<file path="src/rtl/mem_access_unit.sv">
// Load/store initiator for a byte-addressed, big-endian 16-bit data memory.
// Sequences READ/WRITE strobes, does read-modify-write for byte stores, and returns a one-cycle response.
module mem_access_unit #(
    parameter int ADDR_WIDTH = 16,
    parameter int DATA_WIDTH = 16,
    parameter int MEM_BYTES  = 128
) (
    input  logic                  Clock,
    input  logic                  Reset,
    input  logic                  ReqValid,
    output logic                  ReqReady,
    input  logic                  ReqWrite,
    input  logic                  ReqByte,
    input  logic                  ReqSigned,
    input  logic [ADDR_WIDTH-1:0] ReqAddr,
    input  logic [DATA_WIDTH-1:0] ReqWData,
    output logic                  RespValid,
    output logic [DATA_WIDTH-1:0] RespData,
    output logic                  RespError,
    output logic [ADDR_WIDTH-1:0] MemAddress,
    output logic [DATA_WIDTH-1:0] MemWriteData,
    output logic                  MemWrite,
    output logic                  MemRead,
    input  logic [DATA_WIDTH-1:0] MemReadData
);

    localparam logic [1:0] IDLE  = 2'd0;
    localparam logic [1:0] READ  = 2'd1;
    localparam logic [1:0] WRITE = 2'd2;
    localparam logic [1:0] RESP  = 2'd3;

    logic [1:0]            state;
    logic                  op_write;
    logic                  op_byte;
    logic                  op_signed;
    logic                  lane_low;
    logic                  accept;
    logic                  req_error;
    logic                  req_last_byte;
    logic [ADDR_WIDTH-1:0] max_word_addr;
    logic [ADDR_WIDTH-1:0] max_byte_addr;
    logic [7:0]            sel_byte;
    logic [DATA_WIDTH-1:0] load_byte;

    assign max_word_addr = ADDR_WIDTH'(MEM_BYTES - 2);
    assign max_byte_addr = ADDR_WIDTH'(MEM_BYTES - 1);

    assign ReqReady  = !Reset && (state == IDLE);
    assign MemRead   = !Reset && (state == READ);
    assign MemWrite  = !Reset && (state == WRITE);
    assign RespValid = (state == RESP);
    assign accept    = ReqValid && ReqReady;

    // The last byte is reached through the low lane of the word below it,
    // so the memory's second byte address never leaves the array.
    assign req_last_byte = ReqByte && (ReqAddr == max_byte_addr);
    assign req_error     = ReqByte ? (ReqAddr > max_byte_addr) : (ReqAddr > max_word_addr);

    always_comb begin
        sel_byte  = lane_low ? MemReadData[7:0] : MemReadData[15:8];
        load_byte = {{(DATA_WIDTH-8){op_signed & sel_byte[7]}}, sel_byte};
    end

    always_ff @(posedge Clock) begin
        if (Reset) begin
            state        <= IDLE;
            op_write     <= 1'b0;
            op_byte      <= 1'b0;
            op_signed    <= 1'b0;
            lane_low     <= 1'b0;
            RespData     <= '0;
            RespError    <= 1'b0;
            MemAddress   <= '0;
            MemWriteData <= '0;
        end else begin
            case (state)
                IDLE: begin
                    if (accept) begin
                        op_write     <= ReqWrite;
                        op_byte      <= ReqByte;
                        op_signed    <= ReqSigned;
                        lane_low     <= req_last_byte;
                        MemAddress   <= req_last_byte ? (ReqAddr - ADDR_WIDTH'(1)) : ReqAddr;
                        MemWriteData <= ReqWData;
                        if (req_error) begin
                            RespError <= 1'b1;
                            RespData  <= '0;
                            state     <= RESP;
                        end else if (ReqWrite && !ReqByte) begin
                            state <= WRITE;
                        end else begin
                            state <= READ;
                        end
                    end
                end
                READ: begin
                    if (op_write) begin
                        // Byte store: merge the latched store byte into the word just read.
                        MemWriteData <= lane_low ? {MemReadData[DATA_WIDTH-1:8], MemWriteData[7:0]}
                                                 : {MemWriteData[7:0], MemReadData[7:0]};
                        state        <= WRITE;
                    end else begin
                        RespData  <= op_byte ? load_byte : MemReadData;
                        RespError <= 1'b0;
                        state     <= RESP;
                    end
                end
                WRITE: begin
                    RespData  <= '0;
                    RespError <= 1'b0;
                    state     <= RESP;
                end
                RESP: begin
                    state <= IDLE;
                end
                default: begin
                    state <= IDLE;
                end
            endcase
        end
    end

endmodule

</file>
<file path="config.mk">
export PLATFORM = ihp-sg13g2
export DESIGN_NAME = mem_access_unit
export DESIGN_NICKNAME = d
export VERILOG_FILES = /design/src/rtl/mem_access_unit.sv
export SDC_FILE = /design/constraint.sdc
export NUM_CORES = 1
export LEC_CHECK = 0
export CAP_MARGIN = 20
export CELL_PAD_IN_SITES_DETAIL_PLACEMENT = 1
export CELL_PAD_IN_SITES_GLOBAL_PLACEMENT = 1
export CORE_MARGIN = 20
export CORE_UTILIZATION = 30
export DETAILED_ROUTE_END_ITERATION = 12
export DONT_BUFFER_PORTS = 1
export PLACE_DENSITY = 0.54
export SETUP_SLACK_MARGIN = 0.5
export SYNTH_ARGS = -nofsm -noshare
export SYNTH_HDL_FRONTEND = slang
export SYNTH_SLANG_ARGS = --single-unit
</file>
<file path="constraint.sdc">
create_clock -name Clock -period 1.2 [get_ports Clock]
set_input_delay 0.06 -clock Clock [delete_from_list [all_inputs] [get_ports Clock]]
set_output_delay 0.06 -clock Clock [all_outputs]
set_load 0.01 [all_outputs]
</file>
# Word-level counts from Yosys, hierarchy flattened
# Index checks and enable logic that the tools add are counted.
[word_totals]
n_memories = 0
mem_bits_ro = 0
word_cells = 59
out_inout_bits = 53
input_bits = 54
latch_bits = 0
reg_bits = 55
ramBits = 0
[classes]
muxes = 21
shifts = 0
n_mul = 0
addsub = 1
div = 0
n_reduce_logical = 15
bitwise_logic = 1
eq_ne = 9
order_cmp = 2
[ops]
columns = ["cell", "count"]
rows = [
  ["two-way mux 16 bit", 8],
  ["case mux 16 bit (3 select lines)", 1],
  ["> comparator 16 x 7 -> 1 bit (second input constant)", 2],
  ["case mux 16 bit (2 select lines)", 1],
  ["equality test 16 x 7 -> 1 bit (second input constant)", 1],
  ["subtractor 16 x 1 -> 16 bit (second input constant)", 1],
  ["!= test 2 bit (second input constant)", 5],
  ["two-way mux 8 bit", 1],
  ["case mux 2 bit (4 select lines)", 1],
  ["AND reduction 4 bit", 2],
  ["logical AND 1 bit", 6],
  ["two-way mux 2 bit", 3],
  ["two-way mux 1 bit", 5],
  ["equality test 2 bit (second input constant)", 2],
  ["case mux 1 bit (3 select lines)", 1],
  ["AND reduction 3 bit", 1],
  ["nonzero test 3 bit", 1],
  ["equality test 2 x 1 -> 1 bit (second input constant)", 1],
  ["logical NOT 1 bit", 2],
  ["logical NOT 2 bit", 1],
  ["AND reduction 2 bit", 1],
  ["nonzero test 2 bit", 1],
  ["bitwise AND 1 bit", 1],
]

# Longest topological paths before layout
# Gate-level depths: netlist (run 1).
[logic_depth]
ltp_word = 6
ltp_mapped = 7

# Worst setup path before layout (run 1)
# Ideal clock, no wire load.
[synth_path]
path_type = "register to register"
start = "register state[0]"
end = "register MemWriteData[0]"
path_stages_with_launch = 7
synth_period_minus_slack_ns = 0.947
arrival_time_ns = 0.822
n_path_buf = 2
setup_slack_ns = 0.253
cell_sequence = "dfrbpq_1 > nor2b_1 > buf_2 > buf_8 > mux2_1 > nor3_1 > nor3_1"
[synth_between]
elab_chain_len = 5
elab_cells_between_ends = 10
classes_between = "4 x eq/ne; 1 x mux; 5 x reduce/logical"
[synth_lines]
columns = ["element", "line", "text"]
rows = [
  ["from (decl)", "32", "logic [1:0] state;"],
  ["from (signal assigned)", "66", "state <= IDLE;"],
  ["from (signal assigned)", "88", "state <= RESP;"],
  ["from (signal assigned)", "90", "state <= WRITE;"],
  ["logical NOT 2 bit", "48, 76", ""],
  ["logical AND 1 bit", "48", "assign ReqReady = !Reset && (state == IDLE);"],
  ["logical AND 1 bit", "52", "assign accept = ReqValid && ReqReady;"],
  ["!= test 2 bit (no source line)", "--", ""],
  ["AND reduction 4 bit (no source line)", "--", ""],
  ["to (signal assigned)", "84", "MemWriteData <= ReqWData;"],
  ["to (signal assigned)", "99", "MemWriteData <= lane_low ? {MemReadData[DATA_WIDTH-1:8], MemWriteData[7:0]}"],
  ["to (decl)", "21", "output logic [DATA_WIDTH-1:0] MemWriteData,"],
]
# Several ways; a longest one is shown, not always the timed one.
# A chain may end at the register's enable or synchronous reset.

# Worst setup path in the final report (run 1)
[layout_path]
start = "register state[1]"
end = "register RespData[5]"
[layout_between]
elab_chain_len = 5
elab_cells_between_ends = 11
classes_between = "5 x eq/ne; 1 x mux; 5 x reduce/logical"
[layout_lines]
columns = ["element", "line", "text"]
rows = [
  ["logical NOT 2 bit", "48, 76", ""],
  ["logical AND 1 bit", "48", ""],
  ["logical AND 1 bit", "52", ""],
  ["!= test 2 bit (no source line)", "--", ""],
  ["AND reduction 4 bit (no source line)", "--", ""],
  ["to (signal assigned)", "103", "RespData <= op_byte ? load_byte : MemReadData;"],
  ["to (decl)", "18", "output logic [DATA_WIDTH-1:0] RespData,"],
]
# Several ways; a longest one is shown, not always the timed one.

==> results of run 1 <==
==> synth_stat cells <==
master,count,area share [%]
nor4_1,4,0.77
tiehi,1,0.13
buf_8,1,0.42
nand2b_1,40,6.4
and3_1,4,0.90
dfrbpq_1,55,48
buf_1,14,1.8
a21o_1,3,0.68
mux2_1,34,11
or2_1,8,1.3
or4_1,1,0.26
nor3_2,2,0.58
inv_1,4,0.39
buf_16,1,0.81
a22oi_1,1,0.19
buf_4,3,0.77
nand3_1,9,1.5
nand4_1,2,0.39
a21oi_1,18,2.9
or3_1,1,0.23
o21ai_1,51,8.2
a221oi_1,1,0.26
nor4_2,2,0.77
nor2b_1,11,1.8
nor3_1,24,3.9
buf_2,10,1.6
and2_1,3,0.48
nand2_1,29,3.7
==> worst paths after layout <==
path         cells past startpoint  startpoint                to  slack, ns
max reg2reg                      5    state[1]       RespData[5]       0.19
max                              5    state[1]       RespData[5]       0.19
min reg2reg                      2   op_signed         op_signed       0.31
min                              1       Reset  MemWriteData[11]      -0.13
==> stage by stage <==
| stage | cells | hold slack, ns | utilization [%] | area [µm²] |
|---|---|---|---|---|
| 3_3_place_gp | 396 | 0.153 | 33.6 | 6070 |
| 6_report | 449 | -0.127 | 38.9 | 7010 |
| 4_1_cts | 449 | -0.0880 | 38.6 | 6950 |
| 3_5_place_dp | 396 | 0.161 | 33.6 | 6070 |
| 5_1_grt | 449 | -0.0961 | 38.9 | 7010 |
| 2_1_floorplan | 391 | 0.149 | - | 6240 |
==> critical path, cell delays in order (launching register included) <==
cell and delay (ns):
dfrbpq_2 0.26, inv_2 0.07, a21o_1 0.14, a22oi_1 0.18, buf_4 0.18, o21ai_1 0.07
==> logic make-up after synthesis <==
group | synth area share, %
other cells | 0.129
buf+inv | 5.80
simple gates | 23.0
compound gates | 12.3
mux | 11.0
flops | 47.9
==> layer usage <==
metal | share of wire [%] | wire length, µm | track usage (%) | vias up
Metal1 | - | - | - | 1378
Metal2 | 57 | 8330 | 16.4 | 1150
Metal3 | 42 | 6140 | 9.51 | 12
Metal4 | 0.59 | 86 | 0 | 0
Metal5 | 0 | 0 | 0 | -
==> area by class of cell <==
class                   count  area (µm²)  area share [%]
clock buffers              15         174            2.49
tie cells                  55         399            5.70
flip-flops and latches     55        2700            38.5
repair buffers             71         983            14.0
clock inverters             1        5.44          0.0777
multi-input cells         248        2720            38.8
inverters                   4        23.6           0.337
==> power by group <==
part | total (mW) | switching [mW] | internal [mW]
registers | 2.72 | 0.0918 | 2.63
logic | 0.606 | 0.274 | 0.332
clock network | 0.771 | 0.435 | 0.336
total | 4.10 | 0.800 | 3.30
==> repair_timing <==
item	4_1_cts	5_1_grt
endpoints found under the hold margin	54	50
endpoints found under the setup margin	59	59
resized for setup	49	8
setup buffers	19	0
pin swaps	7	3
==> sequential cells by signal, indices dropped and copies added, names as in the netlist <==
name / cells
MemAddress: 16
MemWriteData: 16
RespData: 16
RespError: 1
lane_low: 1
op_byte: 1
op_signed: 1
op_write: 1
state: 2
==> reports/metrics.yaml, run 1 <==
num_rows: 35
min_path_type: "input port to flop"
yosysWarnings: 1
fin_skew_ns: 0.00571
fin_total_pwr_mw: 4.10
leakage_nw: 684
status: "complete, but fails checks"
cp-start-kind: "flop"
violations: "hold timing"
cap_violations: 0
numCtsBuffers: 9
vias: 2540
crit_type: "flop to flop"
clock-sinks: 55
syn_area_um2: 5630
n_antenna_cell: 0
layout_commonest_cell: "tiehi"
drt_iter0_markers: 76
fmax_mhz: 992
final.setup.worst_slack_ns: 0.192
holdBufCountCts: 18
viasPerCell: 5.66
required_ns: 1.32
setup_violations: 0
final_cell_mix: "tiehi, dfrbpq_1, o21ai_1"
cts_root_buf: "buf_4"
grt_setup_unrepaired: "true"
whs_ns: -0.127
grt_usage_pct: 6.28
die_area_um2: 31300
grt_pass1_vias: 2753
crit_path_max_fanout: 8
p_per_area_nw_per_um2: 585
end_kind: "flop"
finalHoldViolations: 55
clock_latency_ns: 0.24
nWellTaps: 0
avgSynthCellArea_um2: 16.7
die_h_um: 177
coreArea_um2: 18000
ys_seq_area_share_pct: 47.9
place.port_buffers: 0
peakVddDrop_mv: 9.09
cts_max_level: 3
wl_mm: 14.6
initial_core_util_pct: 31.2
drv_slew: 0
synth-seq-cells: 55
period_share_pct: 84.0
hpwl_mm: 11.2
ys_types: 28
ios: 107
clockBufferDepth: 2
finalSetupTns_ns: 0
drt_first_pass_iters: 4
drive_gt1_share_pct: 16.0
wire_per_inst_um: 32.4
antenna_left: 0
synth_cells: 337
clk_pin_slew_worst_paths_ns: 0.06
drv_fanout: 0
tightestPinTransition_ns: 0.267
nets: 498
drc: 0
antenna_found_initial: 0
relSlewSlack_pct: 89.4
min_period_ns: 1.01
dp_worst_setup_slack_ns: 0.114
grt_pass1_wl_mm: 21.2
grt_max_degree: 61
syn2layout_area_growth_pct: 24.5
critPathArrivalTime_ns: 1.13
die_x_um: 177
place.gp.congestion: 0.537
fillers: 1288
cts_tree: "done"
overflow: 0
Note: power is estimated with default switching activity, not from simulation.
==> run 2: changes to the inputs <==
==> constraint.sdc (replaced) <==
create_clock -name Clock -period 1.02 [get_ports Clock]
set_input_delay 0.051 -clock Clock [delete_from_list [all_inputs] [get_ports Clock]]
set_output_delay 0.051 -clock Clock [all_outputs]
set_load 0.01 [all_outputs]
==> run 2 against run 1 <==
Effect of this change: the flow still finishes with violations (hold timing); die area stayed put; wire length increased by 3.1%; first-iteration DRC count is 36% higher; sequential share of layout area up 0.85 points; core utilization grew 0.33 points; power grew 19%; count of clock-buffer cells in the layout unchanged; combinational power is 18% higher.
==> reports/metrics.yaml, run 2 (synthesized netlist as in run 1, its figures left out) <==
status: "complete, but fails checks"
violations: "hold timing"
syn2layout_area_growth_pct: 25.6
clock_latency_ns: 0.25  # about the same
final_cell_mix: "tiehi, o21ai_1, dfrbpq_2"
num_rows: 35  # unchanged
hpwl_mm: 11.4  # +2.0%
seq_area_um2: 2780  # +3.1%
worstSetupEndpoint: "RespData[7]"
n_antenna_cell: 0  # unchanged
antenna_left: 0  # unchanged
setup_violations: 0  # unchanged
drive_gt1_share_pct: 25.5  # +9.4 points
dp_worst_setup_slack_ns: 0.00536  # -0.109 ns
min_path_type: "input port to flop"
clock-sinks: 55  # unchanged
leakage_nw: 690  # +0.84%
r2r_end: "RespData[7]"
ff2ff_setup_slack_ns: 0.03  # -0.17 ns
required_ns: 1.13  # -0.19 ns
cap_violations: 0  # unchanged
grt_setup_unrepaired: "true"
drt_first_pass_iters: 4  # unchanged
relSlewSlack_pct: 91.3  # +1.9 points
r2r-start: "state[0]"
coreArea_um2: 18000  # unchanged
grt_usage_pct: 6.39  # +0.12 points
die_h_um: 177  # unchanged
cts_max_level: 3  # unchanged
cp-start-kind: "flop"
place.gp.congestion: 0.541  # +0.89%
multiInputGateArea_um2: 2730  # +0.47%
postLayoutCoreUtil_pct: 39.2  # +0.33 points
place.port_buffers: 0  # unchanged
drc: 0  # unchanged
crit_path_max_fanout: 6  # -2
drv_fanout: 0  # unchanged
clk_pin_slew_worst_paths_ns: 0.07  # about the same
fillers: 1263  # -1.9%
peakVddDrop_mv: 11.8  # +29%
vias: 2549  # +0.35%
clockBufferDepth: 2  # unchanged
fmax_mhz: 1010  # +1.5%
nets: 493  # -1.0%
wire_per_inst_um: 33.8  # +4.2%
layout_commonest_cell: "tiehi"
wl_mm: 15.0  # +3.1%
critPathArrivalTime_ns: 1.10  # -0.03 ns
finalHoldViolations: 55  # unchanged
overflow: 0  # unchanged
reg2reg_depth: 6  # +1
cts_tree: "done"
grt_pass1_vias: 2872  # +4.3%
period_share_pct: 97.4  # +13 points
min_period_ns: 0.994  # -0.0144 ns
worstSetupStartpoint: "state[0]"
reg_top3: "MemAddress: 16 flops, MemWriteData: 16 flops, RespData: 16 flops"
fin_total_pwr_mw: 4.89  # +19%
drt_iter0_markers: 103  # +36%
antenna_found_initial: 0  # unchanged
die_area_um2: 31300  # unchanged
whs_ns: -0.134  # -0.00629 ns
crit_type: "flop to flop"
die_x_um: 177  # unchanged
nWellTaps: 0  # unchanged
fin_skew_ns: 0.0128  # +0.00714 ns
cts_root_buf: "buf_4"
end_kind: "flop"
final.setup.worst_slack_ns: 0.0261  # -0.166 ns
drv_slew: 0  # unchanged
tightestPinTransition_ns: 0.219  # -0.0484 ns
numCtsBuffers: 9  # unchanged
ios: 107  # unchanged
viasPerCell: 5.74  # +1.5%
grt_max_degree: 61  # unchanged
p_per_area_nw_per_um2: 691  # +18%
grt_pass1_wl_mm: 21.7  # +2.7%
initial_core_util_pct: 31.2  # unchanged
run 2: stage by stage:
stage / area, µm² / hold WS (ns) / cells / setup TNS (ns)
2_1_floorplan: 6310 / 0.140 / 391 / 0
3_3_place_gp: 6250 / 0.149 / 397 / -0.0455
3_5_place_dp: 6250 / 0.150 / 397 / 0
4_1_cts: 7000 / -0.0973 / 438 / 0
5_1_grt: 7070 / -0.115 / 444 / -0.514
6_report: 7070 / -0.134 / 444 / 0
run 2: power breakdown:
part,internal (mW),total [mW],switching (mW)
Sequential,3.12,3.23,0.107
Combinational,0.387,0.713,0.326
Clock,0.396,0.940,0.544
Total,3.91,4.89,0.977
run 2: critical path, cell delays in order, from the launching register on:
cell      delay, ns
dfrbpq_2       0.23
nor3_2         0.09
and3_1         0.15
a22oi_1        0.10
buf_8          0.11
buf_1          0.07
o21ai_1        0.10
run 2: layer usage:
metal	share of wire, %	GRT usage [%]	wire, µm
Metal5	0	0	0
Metal4	0.43	0	65
Metal3	44	10.3	6670
Metal2	55	16.0	8260
run 2: area by class of cell:
type	count	area share, %
repair buffers	66	13.2
flip-flops and latches	55	39.4
clock inverters	1	0.0770
inverters	4	0.488
tie cells	55	5.65
multi-input cells	248	38.7
clock buffers	15	2.46
run 2: worst min-delay path by stage:
stage | from | end | slack [ns] | cells past startpoint
global route | Reset | state[0] | -0.11 | 1
floorplan | ReqAddr[11] | MemAddress[11] | 0.14 | 2
global placement | ReqAddr[3] | MemAddress[3] | 0.15 | 2
detailed placement | ReqAddr[11] | MemAddress[11] | 0.15 | 2
CTS | Reset | state[0] | -0.1 | 1
finish | Reset | state[0] | -0.13 | 1
run 2: repair_timing:
action / CTS / global route
hold endpoints to repair: 41 / 42
endpoints found under the setup margin: 108 / 108
setup buffers: 7 / 5
gates resized for setup: 71 / 4
hold buffers: 18 / 1
gates cloned: 0 / 0
pin swaps: 7 / 7
==> run 3: changes to the inputs <==
==> constraint.sdc (replaced) <==
create_clock -name Clock -period 1 [get_ports Clock]
set_input_delay 0.05 -clock Clock [delete_from_list [all_inputs] [get_ports Clock]]
set_output_delay 0.05 -clock Clock [all_outputs]
set_load 0.01 [all_outputs]
==> run 3 against run 2 <==
Effect of this change: the flow finishes with violations (hold timing, setup timing); wire length down 1.8%; worst hold slack improved by 0.0055 ns; sequential cell count is the same; via count rose by 2.1%; power is 2.3% higher; die area unchanged.
==> reports/metrics.yaml, run 3 (synthesized netlist as in run 1, its figures left out) <==
status: "complete, but fails checks"
violations: "hold timing, setup timing"
slowest_stage: "dfrbpq_2"
p_comb_share_pct: 15.4  # +0.8 points
grt_setup_unrepaired: "true"
fmax_mhz: 988  # -1.8%
power.share.sequential_pct: 65.9  # -0.3 points
cap_violations: 0  # unchanged
path_buf_inv: 3  # +1
drc: 0  # unchanged
grt_pass1_vias: 2806  # -2.3%
post-route-cell-area_um2: 7280  # +3.0%
tightestPinTransition_ns: 0.320  # +0.102 ns
grt_max_degree: 61  # unchanged
nWellTaps: 0  # unchanged
relSlewSlack_pct: 87.2  # -4.1 points
period_share_pct: 101  # +3.7 points
numCtsBuffers: 9  # unchanged
swShare_pct: 19.6  # -0.36 points
internal_power_mw: 4.02  # +2.8%
die_x_um: 177  # unchanged
cts_max_level: 3  # unchanged
hpwl_mm: 11.1  # -3.0%
reg_top3: "MemAddress: 16 flops, MemWriteData: 16 flops, RespData: 16 flops"
final.setup.worst_slack_ns: -0.0119  # -0.0380 ns
coreArea_um2: 18000  # unchanged
p_switching_mw: 0.982  # +0.48%
antenna_found_initial: 0  # unchanged
top_layer_used: "Metal4"
clockBufferDepth: 2  # unchanged
finalHoldViolations: 55  # unchanged
cp-start-kind: "flop"
die_area_um2: 31300  # unchanged
cts_root_buf: "buf_4"
clockPowerShare_pct: 18.6  # -0.6 points
syn2layout_area_growth_pct: 29.3
wl_mm: 14.7  # -1.8%
num_rows: 35  # unchanged
grt_usage_pct: 6.21  # -0.19 points
clk_pin_slew_worst_paths_ns: 0.06  # about the same
leakage_nw: 679  # -1.6%
ios: 107  # unchanged
drive_gt1_share_pct: 26.7  # +1.3 points
dp_worst_setup_slack_ns: -0.0695  # -0.0749 ns
peakVddDrop_mv: 5.34  # -55%
nets: 509  # +3.2%
cts_tree: "done"
drv_fanout: 0  # unchanged
postLayoutCoreUtil_pct: 40.4  # +1.2 points
max_stage_delay_ns: 0.22  # about the same
critPathArrivalTime_ns: 1.12  # +0.02 ns
initial_core_util_pct: 31.2  # unchanged
wl_metal2_mm: 8.01  # -3.1%
required_ns: 1.11  # -0.02 ns
metal3_length_mm: 6.56  # -1.6%
grt_pass1_wl_mm: 21.1  # -2.7%
setup_violations: 1  # +1
crit_type: "flop to flop"
wl_metal4_um: 159  # +140%
p_per_area_nw_per_um2: 687  # -0.63%
clock-sinks: 55  # unchanged
antenna_left: 0  # unchanged
min_path_type: "input port to flop"
drt_iter0_markers: 84  # -18%
layout_commonest_cell: "tiehi"
overflow: 0  # unchanged
die_h_um: 177  # unchanged
whs_ns: -0.128  # +0.00548 ns
end_kind: "flop"
vias: 2603  # +2.1%
placed_area_um2: 6270  # +0.32%
n_antenna_cell: 0  # unchanged
final_cell_mix: "tiehi, o21ai_1, dfrbpq_2"
place.port_buffers: 0  # unchanged
wire_per_inst_um: 32.0  # -5.2%
drv_slew: 0  # unchanged
clock_latency_ns: 0.24  # about the same
fin_total_pwr_mw: 5.00  # +2.3%
cp_top_family: "buffers and inverters"
viasPerCell: 5.66  # -1.4%
place.gp.congestion: 0.542  # about the same
crit_path_max_fanout: 8  # +2
drt_first_pass_iters: 4  # unchanged
cp_cell_sequence: "buf_1 -> buf_8 -> o21ai_1 -> buf_4 -> a21oi_1 -> nor3_1"
fin_skew_ns: 0.0113  # -0.00152 ns
min_period_ns: 1.01  # +0.0180 ns
run 3: cell types whose count changed in the layout (fill, tap and decap cells not counted), sizes merged:
cell	previous run	this run
buf	62	73
dlygate4sd3	19	24
run 3: what timing repair did:
item	CTS	global route
pin swaps	9	8
setup endpoints to repair	108	108
endpoints found under the hold margin	41	43
resized for setup	71	15
hold buffers	18	6
setup buffers	12	7
run 3: layout make-up:
class                   instances  area (µm²)
flip-flops and latches         55        2780
tie cells                      55         399
repair buffers                 82        1100
inverters                       4        34.5
clock inverters                 1        5.44
fillers                      1240       10800
clock buffers                  15         174
multi-input cells             248        2780
run 3: worst paths after layout:
kind / startpoint / end / slack [ns] / cells past startpoint
setup / recovery: state[0] / MemWriteData[0] / -0.01 / 6
hold / removal: Reset / MemWriteData[5] / -0.13 / 1
setup reg to reg: state[0] / MemWriteData[0] / -0.01 / 6
hold reg to reg: op_signed / op_signed / 0.30 / 2
run 3: metrics by stage:
step | std cells | hold WS, ns | setup TNS, ns
5_1_grt | 460 | -0.138 | -2.02
2_1_floorplan | 391 | 0.139 | 0
4_1_cts | 447 | -0.127 | -0.0342
6_report | 460 | -0.128 | -0.0119
3_3_place_gp | 401 | 0.140 | -0.791
3_5_place_dp | 401 | 0.145 | -0.711
run 3: routing by layer:
layer / vias to the layer above / global-route usage (%)
Metal2: 1190 / 15.6
Metal5: - / 0
Metal4: 0 / 0
Metal3: 22 / 9.88
Metal1: 1391 / -
run 3: power groups by stage:
| stage | clock network (mW) | registers [mW] | logic [mW] |
|---|---|---|---|
| 3_3_place_gp | 0 | 3.32 | 0.600 |
| 2_1_floorplan | 0 | 3.27 | 0.569 |
| 4_1_cts | 0.983 | 3.30 | 0.718 |
| 5_1_grt | 1.06 | 3.31 | 0.841 |
| 6_report | 0.931 | 3.30 | 0.771 |
| 3_5_place_dp | 0 | 3.32 | 0.603 |
run 3: worst reg2reg max path: cells and delay by family (launching register included):
kind | cells | stage delay [ns]
flops | 1 | 0.22
simple gates | 1 | 0.10
compound gates | 2 | 0.21
buf+inv | 3 | 0.35
